File: config.mk
export PLATFORM = asap7
export DESIGN_NAME = rr_arb_8b
export DESIGN_NICKNAME = d
export VERILOG_FILES = /design/src/rtl/arb_pkg.sv /design/src/rtl/arb_pick_8b.sv /design/src/rtl/rr_arb_8b.sv
export SDC_FILE = /design/constraint.sdc
export NUM_CORES = 1
export LEC_CHECK = 0
export BUFFER_PORTS_ARGS = -buffer_cell BUFx2_ASAP7_75t_R
export CORE_ASPECT_RATIO = 0.8
export CORE_MARGIN = 2.5
export CORE_UTILIZATION = 56
export CORNER = WC
export CTS_CLUSTER_SIZE = 20
export DETAILED_ROUTE_END_ITERATION = 12
export GPL_ROUTABILITY_DRIVEN = 1
export PLACE_DENSITY = 0.76
export SETUP_SLACK_MARGIN = 30.0
export SLEW_MARGIN = 20
export SYNTH_ARGS = -nofsm -noshare
export SYNTH_HDL_FRONTEND = slang
export SYNTH_SLANG_ARGS = --single-unit
export TNS_END_PERCENT = 10
File: constraint.sdc
# times in ps, capacitances in fF
create_clock -name clk_i -period 527 [get_ports clk_i]
set_input_delay 0 -clock clk_i [delete_from_list [all_inputs] [get_ports clk_i]]
set_output_delay 0 -clock clk_i [all_outputs]
set_load 1 [all_outputs]
File: src/rtl/arb_pkg.sv
// Shared types and sizes for the eight-requester round-robin arbiter.
//   ARB_N       : number of requesters
//   ARB_W       : width of a requester index
//   arb_state_t : arbiter FSM state (IDLE, GRANT)
package arb_pkg;

    localparam int ARB_N = 8;
    localparam int ARB_W = 3;

    typedef enum logic {
        IDLE  = 1'b0,
        GRANT = 1'b1
    } arb_state_t;

endpackage

File: src/rtl/arb_pick_8b.sv
// Purely combinational MSB-first picker.
//   vec    in  8  candidate request vector
//   onehot out 8  one-hot of the highest set bit of vec (zero if vec is zero)
//   idx    out 3  binary index of the highest set bit (zero if vec is zero)
//   any    out 1  vec is non-zero
module arb_pick_8b
    import arb_pkg::*;
(
    input  logic [ARB_N-1:0] vec,
    output logic [ARB_N-1:0] onehot,
    output logic [ARB_W-1:0] idx,
    output logic             any
);

    // Ascending scan: later (higher) set bits overwrite earlier ones, so the MSB wins.
    always_comb begin
        onehot = {ARB_N{1'b0}};
        idx    = {ARB_W{1'b0}};
        any    = |vec;
        for (int i = 0; i < ARB_N; i++) begin
            onehot = vec[i] ? (ARB_N'(1) << i) : onehot;
            idx    = vec[i] ? ARB_W'(i) : idx;
        end
    end

endmodule

File: src/rtl/rr_arb_8b.sv
// Eight-requester round-robin arbiter with grant lock and acknowledge timeout.
// Priority rotates downward from the most recently retired grant; with a fresh
// pointer (0) the highest requester wins.
//   clk_i       in  1  clock, rising edge
//   rst_i       in  1  synchronous active-high reset
//   req_i       in  8  request vector, bit n = client n
//   ack_i       in  1  current grantee done (ignored when idle)
//   gnt_o       out 8  registered one-hot grant, zero when idle
//   gnt_idx_o   out 3  index of gnt_o, holds last value when idle
//   gnt_valid_o out 1  gnt_o is non-zero
//   timeout_o   out 1  one-cycle pulse when a grant is revoked for timeout
// TIMEOUT = 0 disables the timeout.
module rr_arb_8b
    import arb_pkg::*;
#(
    parameter int TIMEOUT = 255
) (
    input  logic             clk_i,
    input  logic             rst_i,
    input  logic [ARB_N-1:0] req_i,
    input  logic             ack_i,
    output logic [ARB_N-1:0] gnt_o,
    output logic [ARB_W-1:0] gnt_idx_o,
    output logic             gnt_valid_o,
    output logic             timeout_o
);

    localparam int            CW     = (TIMEOUT < 1) ? 1 : $clog2(TIMEOUT + 1);
    localparam logic [CW-1:0] T_LAST = (TIMEOUT < 1) ? {CW{1'b0}} : CW'(TIMEOUT - 1);
    localparam logic          TO_EN  = (TIMEOUT != 0);

    arb_state_t       state_q;
    logic [ARB_W-1:0] last_q;
    logic [CW-1:0]    cnt_q;

    logic [ARB_W-1:0] ptr;
    logic [ARB_N-1:0] cand;
    logic [ARB_N-1:0] masked;
    logic [ARB_N-1:0] m_oh;
    logic [ARB_N-1:0] c_oh;
    logic [ARB_W-1:0] m_idx;
    logic [ARB_W-1:0] c_idx;
    logic             m_any;
    logic             c_any;
    logic [ARB_N-1:0] win_oh;
    logic [ARB_W-1:0] win_idx;
    logic             win_any;
    logic             expire;

    // Candidate set and rotation mask. While granting, the only re-arbitration
    // happens on ack, where the retiring grantee becomes the pointer.
    always_comb begin
        ptr    = (state_q == GRANT) ? gnt_idx_o : last_q;
        cand   = req_i & ~((state_q == GRANT) ? gnt_o : {ARB_N{1'b0}});
        masked = cand & ((ARB_N'(1) << ptr) - ARB_N'(1));
    end

    arb_pick_8b u_pick_masked (
        .vec    (masked),
        .onehot (m_oh),
        .idx    (m_idx),
        .any    (m_any)
    );

    arb_pick_8b u_pick_all (
        .vec    (cand),
        .onehot (c_oh),
        .idx    (c_idx),
        .any    (c_any)
    );

    // Requests below the pointer take precedence; otherwise wrap to the top.
    always_comb begin
        win_oh  = m_any ? m_oh : c_oh;
        win_idx = m_any ? m_idx : c_idx;
        win_any = c_any;
        expire  = TO_EN && (cnt_q == T_LAST);
    end

    // Arbiter FSM, rotation pointer, hold counter and output registers.
    always_ff @(posedge clk_i) begin
        if (rst_i) begin
            state_q     <= IDLE;
            last_q      <= {ARB_W{1'b0}};
            cnt_q       <= {CW{1'b0}};
            gnt_o       <= {ARB_N{1'b0}};
            gnt_idx_o   <= {ARB_W{1'b0}};
            gnt_valid_o <= 1'b0;
            timeout_o   <= 1'b0;
        end else begin
            timeout_o <= 1'b0;
            case (state_q)
                IDLE: begin
                    if (win_any) begin
                        gnt_o       <= win_oh;
                        gnt_idx_o   <= win_idx;
                        gnt_valid_o <= 1'b1;
                        cnt_q       <= {CW{1'b0}};
                        state_q     <= GRANT;
                    end else begin
                        state_q <= IDLE;
                    end
                end
                GRANT: begin
                    if (ack_i) begin
                        last_q <= gnt_idx_o;
                        if (win_any) begin
                            gnt_o     <= win_oh;
                            gnt_idx_o <= win_idx;
                            cnt_q     <= {CW{1'b0}};
                            state_q   <= GRANT;
                        end else begin
                            gnt_o       <= {ARB_N{1'b0}};
                            gnt_valid_o <= 1'b0;
                            state_q     <= IDLE;
                        end
                    end else if (expire) begin
                        // Stalled grantee becomes the pointer so it loses priority.
                        last_q      <= gnt_idx_o;
                        gnt_o       <= {ARB_N{1'b0}};
                        gnt_valid_o <= 1'b0;
                        timeout_o   <= 1'b1;
                        state_q     <= IDLE;
                    end else if (cnt_q != T_LAST) begin
                        cnt_q <= cnt_q + CW'(1);
                    end else begin
                        cnt_q <= cnt_q;
                    end
                end
                default: begin
                    state_q     <= IDLE;
                    gnt_o       <= {ARB_N{1'b0}};
                    gnt_valid_o <= 1'b0;
                end
            endcase
        end
    end

endmodule

# Word-level counts from Yosys, hierarchy flattened
# Cells that the tools add are included.
[op_classes]
eq_ne = 8
n_bitwise = 4
n_shift = 1
muxes = 59
n_reduce_logical = 8
n_addsub = 2
[op_table]
columns = ["op", "count"]
rows = [
  ["2-to-1 mux 8 bit", 24],
  ["2-to-1 mux 3 bit", 18],
  ["case mux 8 bit (2 select lines)", 2],
  ["bitwise AND 8 bit", 2],
  ["OR reduction 8 bit", 2],
  ["2-to-1 mux 1 bit", 12],
  ["adder 8 x 1 -> 8 bit (second input constant)", 1],
  ["== test 8 bit (second input constant)", 1],
  ["inequality test 8 bit (second input constant)", 1],
  ["NOT 8 bit", 1],
  ["left shift 1 x 3 -> 8 bit (first input constant)", 1],
  ["subtractor 8 x 1 -> 8 bit (second input constant)", 1],
  ["inequality test 3 x 2 -> 1 bit (second input constant)", 2],
  ["inequality test 3 bit (second input constant)", 2],
  ["case mux 3 bit (2 select lines)", 1],
  ["AND reduction 2 bit", 3],
  ["inequality test 2 bit (second input constant)", 2],
  ["case mux 1 bit (2 select lines)", 2],
  ["AND reduction 3 bit", 1],
  ["OR reduction 3 bit", 1],
  ["nonzero test 2 bit", 1],
  ["NOT 1 bit", 1],
]
[totals]
input_bits = 11
word_cells = 89
regBits = 25

# Logic depth before layout (Yosys ltp)
# Gate-level depths: netlist of the first run.
[logic_depth]
word_depth = 16
depth_mapped = 9
mapped_depth_nobuf = 6

# Cells and area by module
# From an unflattened synthesis of the first run, not the netlist that was laid out.
[hier_totals]
cells_unflattened = 250
area_unflattened_um2 = 28.271
[by_module_without_submodules]
columns = ["module", "area_per_inst_um2", "n_inst", "cells_each"]
rows = [
  ["rr_arb_8b", 23.984, 1, 204],
  ["arb_pick_8b", 2.143, 2, 23],
]

# Least setup slack after synthesis of the first run
# OpenSTA, ideal clock, no wires.
[synth_path]
path_type = "flip-flop to flip-flop"
start = "reg state_q"
end = "reg gnt_idx_o[2]"
period_less_slack_ps = 469.3
arrival_ps = 442.4
stages_incl_launch_ff = 10
setup_slack_ps = 57.7
path_buffers = 3
setup_ps = 26.9
required_time_ps = 500.1
path_cell_list = "DFFHQNx1 > BUFx6f > AND2x2 > AO32x1 > BUFx3 > OA222x2 > AND5x2 > AO21x1 > OA211x2 > BUFx6f"
[synth_between]
elab_chain_cells = 13
word_cells_on_any_way = 25
cone_classes = "1 x add/sub; 1 x eq/ne; 1 x shift; 16 x mux; 4 x bitwise; 2 x reduce/logical"
[synth_lines]
columns = ["element", "line_no", "text"]
rows = [
  ["start: declaration", "rr_arb_8b.sv:32", "arb_state_t state_q;"],
  ["start signal: assignment", "rr_arb_8b.sv:83", "state_q <= IDLE;"],
  ["start signal: assignment", "rr_arb_8b.sv:99", "state_q <= GRANT;"],
  ["start signal: assignment", "rr_arb_8b.sv:101", "state_q <= IDLE;"],
  ["2-to-1 mux 3 bit or 2-to-1 mux 8 bit (tied branches)", "rr_arb_8b.sv:53, rr_arb_8b.sv:54", ""],
  ["left shift 1 x 3 -> 8 bit or NOT 8 bit (tied branches)", "rr_arb_8b.sv:55, rr_arb_8b.sv:54", ""],
  ["subtractor 8 x 1 -> 8 bit or bitwise AND 8 bit (tied branches)", "rr_arb_8b.sv:55, rr_arb_8b.sv:54", ""],
  ["bitwise AND 8 bit", "rr_arb_8b.sv:55", "masked = cand & ((ARB_N'(1) << ptr) - ARB_N'(1));"],
  ["2-to-1 mux 3 bit (5 in series)", "arb_pick_8b.sv:22", "idx = vec[i] ? ARB_W'(i) : idx;"],
  ["2-to-1 mux 3 bit", "rr_arb_8b.sv:75", "win_idx = m_any ? m_idx : c_idx;"],
  ["2-to-1 mux 3 bit", "rr_arb_8b.sv:94, rr_arb_8b.sv:107", ""],
  ["2-to-1 mux 3 bit", "rr_arb_8b.sv:105", "if (ack_i) begin"],
  ["case mux 3 bit (2 select lines)", "rr_arb_8b.sv:92", "case (state_q)"],
  ["end signal: assignment", "rr_arb_8b.sv:87", "gnt_idx_o <= {ARB_W{1'b0}};"],
  ["end signal: assignment", "rr_arb_8b.sv:96", "gnt_idx_o <= win_idx;"],
  ["end signal: assignment", "rr_arb_8b.sv:109", "gnt_idx_o <= win_idx;"],
  ["end: declaration", "rr_arb_8b.sv:23", "output logic [ARB_W-1:0] gnt_idx_o,"],
]
# Several ways; a longest one is shown, not always the timed one. The select of a mux whose other input is x is not followed.
# A chain may end at the register's enable or synchronous reset.

# Worst setup path in the final report of the first run
[layout_path]
start = "reg state_q"
end = "reg gnt_o[0]"
[layout_between]
elab_chain_cells = 16
word_cells_on_any_way = 34
cone_classes = "1 x add/sub; 2 x eq/ne; 1 x shift; 23 x mux; 4 x bitwise; 3 x reduce/logical"
[layout_lines]
columns = ["element", "line_no", "text"]
rows = [
  ["2-to-1 mux 3 bit or 2-to-1 mux 8 bit (tied branches)", "rr_arb_8b.sv:53, rr_arb_8b.sv:54", ""],
  ["left shift 1 x 3 -> 8 bit or NOT 8 bit (tied branches)", "rr_arb_8b.sv:55, rr_arb_8b.sv:54", ""],
  ["subtractor 8 x 1 -> 8 bit or bitwise AND 8 bit (tied branches)", "rr_arb_8b.sv:55, rr_arb_8b.sv:54", ""],
  ["bitwise AND 8 bit", "rr_arb_8b.sv:55", ""],
  ["2-to-1 mux 1 bit", "arb_pick_8b.sv:21", "onehot = vec[i] ? (ARB_N'(1) << i) : onehot;"],
  ["2-to-1 mux 8 bit (7 in series)", "arb_pick_8b.sv:21", ""],
  ["2-to-1 mux 8 bit", "rr_arb_8b.sv:74", "win_oh = m_any ? m_oh : c_oh;"],
  ["2-to-1 mux 8 bit", "rr_arb_8b.sv:107", "if (win_any) begin"],
  ["2-to-1 mux 8 bit", "rr_arb_8b.sv:105", ""],
  ["case mux 8 bit (2 select lines)", "rr_arb_8b.sv:92", ""],
  ["end signal: assignment", "rr_arb_8b.sv:95", "gnt_o <= win_oh;"],
  ["end signal: assignment", "rr_arb_8b.sv:108", "gnt_o <= win_oh;"],
  ["end signal: assignment", "rr_arb_8b.sv:113", "gnt_o <= {ARB_N{1'b0}};"],
  ["end: declaration", "rr_arb_8b.sv:22", "output logic [ARB_N-1:0] gnt_o,"],
]
# Several ways; a longest one is shown, not always the timed one. The select of a mux whose other input is x is not followed.

==> results of run 1 <==
-- worst reg2reg max path, delay by kind of cell (launching register included) --
kind,cells,stage delay (ps)
DFF,1,131
buffers and inverters,1,49
and+or+nand+nor,4,247
AOI/OAI and AO/OA,2,52
-- cells by family (layout without fill, tap and decap cells) --
family	after synthesis	in the layout	synth area share, %
AOI/OAI and AO/OA	88	88	34.9
xor gates and xnor gates	1	1	0.560
buffers and inverters	41	90	9.22
DFF	25	25	25.5
and+or+nand+nor	90	90	29.8
-- layer usage --
layer,vias up,routed length [um],global-route usage [%]
M3,218,274,8.85
M6,0,0,0
M2,1338,273,14.0
M1,972,-,-
M4,6,116,2.91
M7,-,0,0
M5,0,5,0.424
-- area by class of cell --
type | count | area share [%]
timing repair buffer | 61 | 14.6
tap | 44 | 3.77
multi-input combinational | 179 | 55.0
clock buffer | 4 | 1.93
sequential | 25 | 21.5
inverter | 25 | 3.25
-- registers in the layout, indices dropped and copies added (netlist names) --
signal and cells:
cnt_q 8, gnt_idx_o 3, gnt_o 8, gnt_valid_o 1, last_q 3, state_q 1
timeout_o 1
-- stage by stage --
stage | hold slack [ps] | total power, W | area [um^2]
2_1_floorplan | 27.0 | 0.0000806 | 28.6
3_3_place_gp | 52.3 | 0.0000870 | 31.3
3_5_place_dp | 52.5 | 0.0000868 | 31.3
4_1_cts | 2.59 | 0.000121 | 33.0
5_1_grt | 1.70 | 0.000127 | 34.0
6_report | 3.39 | 0.000124 | 34.0
-- power by group through the flow --
stage                     Combinational [W]   Clock, W  Sequential (W)
after floorplan                   0.0000294          0       0.0000512
after global placement            0.0000352          0       0.0000518
after detailed placement          0.0000350          0       0.0000518
after CTS                         0.0000364  0.0000345       0.0000499
after global routing              0.0000407  0.0000358       0.0000504
final                             0.0000390  0.0000345       0.0000502
-- worst paths after layout --
| kind | start | endpoint | slack (ps) | cells after the start |
|---|---|---|---|---|
| hold / removal | req_i[7] | gnt_o[6] | 3 | 5 |
| setup / recovery | state_q | gnt_o[0] | 23 | 7 |
| setup reg to reg | state_q | gnt_o[0] | 23 | 7 |
| hold reg to reg | cnt_q[7] | cnt_q[7] | 93 | 1 |
-- timing repair --
action / CTS / global route
endpoints found under the hold margin: 14 / 0
hold buffers: 10 / 0
endpoints found under the setup margin: 13 / 13
setup buffers: 3 / 9
pin swaps: 2 / 6
resized for setup: 1 / 6
-- cells in the final DEF, fill, tap and decap left out, drive strengths merged, types with 5 or more instances in the layout --
cell    Yosys  routed
OR4        10      10
AOI21       9       9
OA21       26      26
OA211       9       9
AO21       15      15
OAI22       5       5
NAND2      12      12
INV        25      25
OR3        12      12
DFFHQN     25      25
AND3       10      10
BUF        16      65
NOR2       14      14
OAI21      10      10
OR2        15      15
AND2        8       8
==> impl_metrics.toml, run 1 <==
[status]
status = "complete, no violations"

[timing]
min_period_ps = 504
fin_ws_ps = 22.6
fmax_mhz = 1980
hold_viol = 0
tns_ps = 0
relSlewSlack_pct = 46.9
setup_viol = 0
drv_slew = 0
rsz0062_at_grt = "true"
final.setup_skew_ps = 12.3
timing.final.crit_share_pct = 95.7
max_slew.worst_pin.slew_ps = 170

[global_routing]
grt_pass1_vias = 2089
grt_max_degree = 20
overflow = 0
track_usage_pct = 5.39
grt_pass1_wl_um = 1040

[finish]
final_core_util_pct = 72.2
antennaDiodeCount = 0
fin_cells = 338
multi_input_area_um2 = 18.7
area_growth_pct = 18.9
fillers = 245
regArea_um2 = 7.30
num-nets-final = 306
drive_gt1_share_pct = 44.6

[yosys]
yosysTopAreaCellShare_pct = 25.5
synth.avg_cell_area_um2 = 0.117
yosysMostFrequentCell = "OA21x2"
synthTopCellsByCount = "26 x OA21x2, 25 x DFFHQNx1, 25 x INVx1"
ys_ff_latch = 25
syn_inst = 245
synth_top_flop_cell = "DFFHQNx1"
syn-num-nets = 256
synth-async-reset-ratio_pct = 0
yosys.area.top_type = "DFFHQNx1"
ys_warn_count = 1
ys_seq_area_share_pct = 25.5
synth_area_leaders = "DFFHQNx1 25%, OA21x2 9.3%, AO21x1 4.6%, OR2x2 4.6%, NOR2x1 4.3%"
synth_area_um2 = 28.6
synth_cell_type_count = 31

[cts]
cts.path.max_buffers = 2
clock_latency_ps = 81
cts_inserted_buffers = 3
cts-root-buf = "BUFx2"
clock_sink_count = 25
cts_max_level = 1
clk_pin_slew_ps = 80
cts_tree = "done"

[route]
drc_errors = 0
drt_wl_total_um = 670
ant_nets = 0
vias_per_cell = 7.50
first_iter_violations = 79
vias = 2534
drt-pass1-iter-count = 4
post_drt_wl_per_cell_um = 1.98

[power_and_ir_drop]
clockPowerShare_pct = 27.9
p_seq_share_pct = 40.6
powerDensity_mw_per_mm2 = 3630
swShare_pct = 30.2
ir_drop_v = 0.00171
p_switching_w = 0.0000374
p_leak_nw = 418
p_comb_share_pct = 31.6
intPower_w = 0.0000859

[placed_design]
post-place-ws_ps = 18.9
dp_cells = 312
place.gp.congestion = 0.602
port_buffers = 23
dpl.hpwl_um = 497

[run]
max_cap_violations = 0

[worst_setup_path]
crit_path_end_kind = "flip-flop"
crit_family = "simple AND/OR/NAND/NOR gates"
cp.required_ps = 582
path_buf_inv = 1
path_cells = "BUFx6f > AND2x2 > AOI21x1 > AND2x2 > OR4x2 > OR4x1 > AOI21x1"
cpPeakStageDelay_ps = 131
crit_arrival_ps = 560
crit_type = "reg -> reg"
path_max_fanout = 10
startpoint_type = "flip-flop"
slowest_stage = "DFFHQNx2"

[floorplan]
num_rows = 22
die-area_um2 = 148
die_x_um = 13.0
core_region_area_um2 = 47.2
die_height_um = 11.4
io-pin-count = 24
start_util_pct = 60.7

[min_path]
hold_path_class = "in -> reg"
No activity file was read; power rests on OpenSTA's default activity.
==> run 2: changes to the inputs <==
--- a/config.mk
+++ b/config.mk
@@ -13,7 +13,7 @@
 export CTS_CLUSTER_SIZE = 20
 export DETAILED_ROUTE_END_ITERATION = 12
 export GPL_ROUTABILITY_DRIVEN = 1
-export PLACE_DENSITY = 0.76
+export PLACE_DENSITY = 0.78
 export SETUP_SLACK_MARGIN = 30.0
 export SLEW_MARGIN = 20
 export SYNTH_ARGS = -nofsm -noshare
==> impl_metrics.toml, run 2 (synthesized netlist as in run 1, its figures left out) <==
[worst_setup_path]
crit_type = "reg -> reg"
crit_path_end_kind = "flip-flop"
startpoint_type = "flip-flop"
cp.required_ps = 589
r2r_cells = 7
crit_arrival_ps = 555
path_max_fanout = 8

[cts]
cts.path.max_buffers = 2
cts_inserted_buffers = 3
clock_latency_ps = 76
cts_tree = "done"
cts_max_level = 1
clk_pin_slew_ps = 68
clock_sink_count = 25
cts-root-buf = "BUFx2"

[route]
vias = 2472
vias_per_cell = 7.36
m2Wirelength_um = 255
drc_errors = 0
ant_nets = 0
post_drt_wl_per_cell_um = 1.99
first_iter_violations = 39
drt_wl_total_um = 667
drt-pass1-iter-count = 2
wl_m3_um = 272
m4WireLength_um = 131

[timing]
whs_ps = 8.47
rsz0062_at_grt = "true"
fmax_mhz = 2030
max_slew.worst_pin.slew_ps = 178
hold_viol = 0
relSlewSlack_pct = 44.5
timing.final.crit_share_pct = 93.5
tns_ps = 0
min_period_ps = 493
setup_viol = 0
drv_slew = 0
final.setup_skew_ps = 7.38

[global_routing]
grt_pass1_wl_um = 1040
track_usage_pct = 5.38
grt_max_degree = 17
grt_pass1_vias = 2095
overflow = 0

[finish]
fillers = 266
antennaDiodeCount = 0
reg_top3 = "cnt_q (8), gnt_o (8)"
regArea_um2 = 7.30
drive_gt1_share_pct = 43.8
area_growth_pct = 16.1
multi_input_area_um2 = 18.7
num-nets-final = 304
layout_commonest_cell = "BUFx2"
layout_common_cells = "57 x BUFx2, 26 x OA21x2, 24 x INVx1, 24 x DFFHQNx1"

[floorplan]
die_x_um = 13.0
io-pin-count = 24
start_util_pct = 60.7
die_height_um = 11.4
die-area_um2 = 148
core_region_area_um2 = 47.2
num_rows = 22

[min_path]
hold_path_class = "in -> reg"
min_path_cells = 4

[placed_design]
port_buffers = 23
dpl.hpwl_um = 500
place.gp.congestion = 0.584

[power_and_ir_drop]
ir_drop_v = 0.00141
p_leak_nw = 400
powerDensity_mw_per_mm2 = 3240

[run]
max_cap_violations = 0

[status]
status = "complete, no violations"
==> run 2: changes by cell type in the layout (fill, tap and decap cells not counted), sizes merged <==
cell	delta
BUF	-2
==> run 2: metrics by stage <==
step	instance area [um^2]	std cells	power [W]	utilization, %	setup WS (ps)
2_1_floorplan	28.6	245	0.0000806	-	57.7
3_3_place_gp	31.2	310	0.0000863	66.1	23.0
3_5_place_dp	31.2	310	0.0000864	66.1	18.7
4_1_cts	32.5	328	0.000106	69.0	24.4
5_1_grt	33.3	336	0.000111	70.5	23.7
6_report	33.3	336	0.000108	70.5	34.4
==> run 2: power by group <==
group	leakage [nW]	switching [W]	internal, W
sequential	67.0	0.00000305	0.0000470
combinational	329	0.0000191	0.0000183
clock	3.77	0.0000137	0.00000605
total	400	0.0000359	0.0000713
==> run 2: worst max-delay path: stages (launching register included) <==
cell and delay [ps]:
DFFHQNx2 136, BUFx6f 44, OA21x2 41, OR4x1 79, OA21x2 58, OA22x2 42
OR4x1 58, AOI21x1 18
==> run 2: worst paths after layout <==
path                 start       end  slack [ps]
setup / recovery   state_q  cnt_q[6]          34
hold / removal    req_i[5]  gnt_o[5]           8
setup reg to reg   state_q  cnt_q[6]          34
hold reg to reg   cnt_q[7]  cnt_q[7]          91
==> run 2: metal layers <==
layer	GRT usage (%)	share of wire [%]	up-vias
M7	0	0	-
M6	0	0	0
M2	13.6	38	1259
M1	-	-	968
M5	0.509	1.0	0
M3	9.10	41	235
M4	2.93	20	10
==> run 2: repair_timing <==
item | CTS | global route
endpoints found under the setup margin | 14 | 13
setup buffers | 4 | 8
hold buffers | 10 | 0
gates resized for setup | 1 | 2
pin swaps | 0 | 5
endpoints found under the hold margin | 10 | 0
==> run 2: layout make-up <==
cell class              instances  area share [%]
multi-input cells             179            56.2
flip-flops and latches         25            22.0
repair buffers                 59            13.7
well taps                      44            3.86
inverters                      25            3.33
clock buffers                   4           0.877
==> run 3: changes to the inputs <==
--- a/config.mk
+++ b/config.mk
@@ -10,11 +10,13 @@
 export CORE_MARGIN = 2.5
 export CORE_UTILIZATION = 56
 export CORNER = WC
+export CTS_BUF_LIST = BUFx4_ASAP7_75t_R BUFx8_ASAP7_75t_R
 export CTS_CLUSTER_SIZE = 20
 export DETAILED_ROUTE_END_ITERATION = 12
 export GPL_ROUTABILITY_DRIVEN = 1
-export PLACE_DENSITY = 0.78
+export PLACE_DENSITY_LB_ADDON = 0.12
 export SETUP_SLACK_MARGIN = 30.0
+export SKIP_LAST_GASP = 1
 export SLEW_MARGIN = 20
 export SYNTH_ARGS = -nofsm -noshare
 export SYNTH_HDL_FRONTEND = slang
==> impl_metrics.toml, run 3 (synthesized netlist as in run 1, its figures left out) <==
[cts]
clk_pin_slew_ps = 42
cts_max_level = 1
clock_latency_ps = 78
cts-root-buf = "BUFx4"
cts_tree = "done"
cts.path.max_buffers = 2
cts_inserted_buffers = 3
clock_sink_count = 25

[worst_setup_path]
crit_arrival_ps = 552
crit_path_end_kind = "flip-flop"
startpoint_type = "flip-flop"
path_max_fanout = 8
worstReg2RegEnd = "cnt_q[7]"
cp.required_ps = 583
r2r_cells = 7
crit_type = "reg -> reg"
reg2reg_from = "state_q"
r2r_slack_ps = 31

[min_path]
min_to = "cnt_q[2]"
hold_path_class = "in -> reg"
min_path_cells = 5
worstHoldStart = "rst_i"

[route]
ant_nets = 0
post_drt_wl_per_cell_um = 1.98
vias = 2501
drt_wl_total_um = 678
first_iter_violations = 73
vias_per_cell = 7.31
drt-pass1-iter-count = 4
drc_errors = 0

[timing]
max_slew.worst_pin.slew_ps = 170
timing.final.crit_share_pct = 94.1
min_period_ps = 496
rsz0062_at_grt = "true"
tns_ps = 0
final.setup_skew_ps = 4.18
relSlewSlack_pct = 47.0
fmax_mhz = 2020
setup_viol = 0
hold_viol = 0
drv_slew = 0
whs_ps = 0.135

[status]
status = "complete, no violations"

[global_routing]
overflow = 0
grt_max_degree = 20
grt_pass1_wl_um = 1050
grt_pass1_vias = 2130
track_usage_pct = 5.44

[finish]
area_growth_pct = 18.9
layout_common_cells = "59 x BUFx2, 26 x OA21x2, 24 x INVx1, 24 x DFFHQNx1"
layout_commonest_cell = "BUFx2"
reg_top3 = "cnt_q (8), gnt_o (8)"
drive_gt1_share_pct = 45.3
antennaDiodeCount = 0
num-nets-final = 310

[floorplan]
io-pin-count = 24
num_rows = 22
die_x_um = 13.0
die-area_um2 = 148
start_util_pct = 60.7
core_region_area_um2 = 47.2
die_height_um = 11.4

[power_and_ir_drop]
ir_drop_v = 0.00165
p_leak_nw = 411
powerDensity_mw_per_mm2 = 3360

[placed_design]
place.gp.congestion = 0.597
dpl.hpwl_um = 516
port_buffers = 23

[run]
max_cap_violations = 0
-- run 3: cell count changes in the layout (fill, tap and decap cells not counted) --
cell / change
NAND3x2: +1
NAND3x1: -1
BUFx4: +4
BUFx6f: -1
BUFx12f: +1
BUFx2: +2
-- run 3: critical path: stages, from the launching register on --
cell and delay (ps):
DFFHQNx2 133, BUFx12f 45, OA21x2 38, OR4x1 82, OR2x2 50, OA21x2 41, OA211x2 59, AOI211x1 24
-- run 3: worst max path at each step --
stage	endpoint	slack (ps)	from	cells past startpoint
2_1_floorplan	gnt_idx_o[2]	58	state_q	9
3_3_place_gp	cnt_q[6]	24	state_q	7
3_5_place_dp	cnt_q[6]	19	state_q	7
4_1_cts	gnt_o[6]	27	state_q	7
5_1_grt	gnt_o[6]	22	state_q	7
6_report	cnt_q[7]	31	state_q	7
-- run 3: metrics by stage --
step	util (%)	setup WS, ps	total power [W]	area [um^2]	cells
2_1_floorplan	-	57.7	0.0000806	28.6	245
3_3_place_gp	66.4	23.9	0.0000869	31.3	312
3_5_place_dp	66.4	19.4	0.0000869	31.3	312
4_1_cts	68.9	27.1	0.000111	32.5	325
5_1_grt	72.2	22.4	0.000118	34.1	342
6_report	72.2	30.9	0.000114	34.1	342
-- run 3: cell type report --
class                   instances  area, um^2
clock buffers                   4       0.408
flip-flops and latches         25        7.30
well taps                      44        1.28
fillers                       258        13.1
multi-input cells             179        18.8
repair buffers                 65        5.12
inverters                      25        1.11
-- run 3: where the power goes --
part	internal [W]	switching (W)	total [W]	leakage, nW
clock network	0.0000107	0.0000139	0.0000246	6.60
registers	0.0000469	0.00000311	0.0000501	67.0
logic	0.0000195	0.0000198	0.0000396	338
total	0.0000772	0.0000368	0.000114	411
-- run 3: layer usage --
metal	global-route usage [%]	routed length, um
M2	14.0	273
M3	9.06	279
M4	2.77	116
M5	0.566	8
M6	0	0
M7	0	0
-- run 3: timing repair --
item                                    CTS  global route
resized for setup                         1             5
hold buffers                              8             0
pin swaps                                 1             9
setup buffers                             1            18
gates cloned                              0             0
endpoints found under the setup margin    8            13
hold endpoints to repair                 10             0
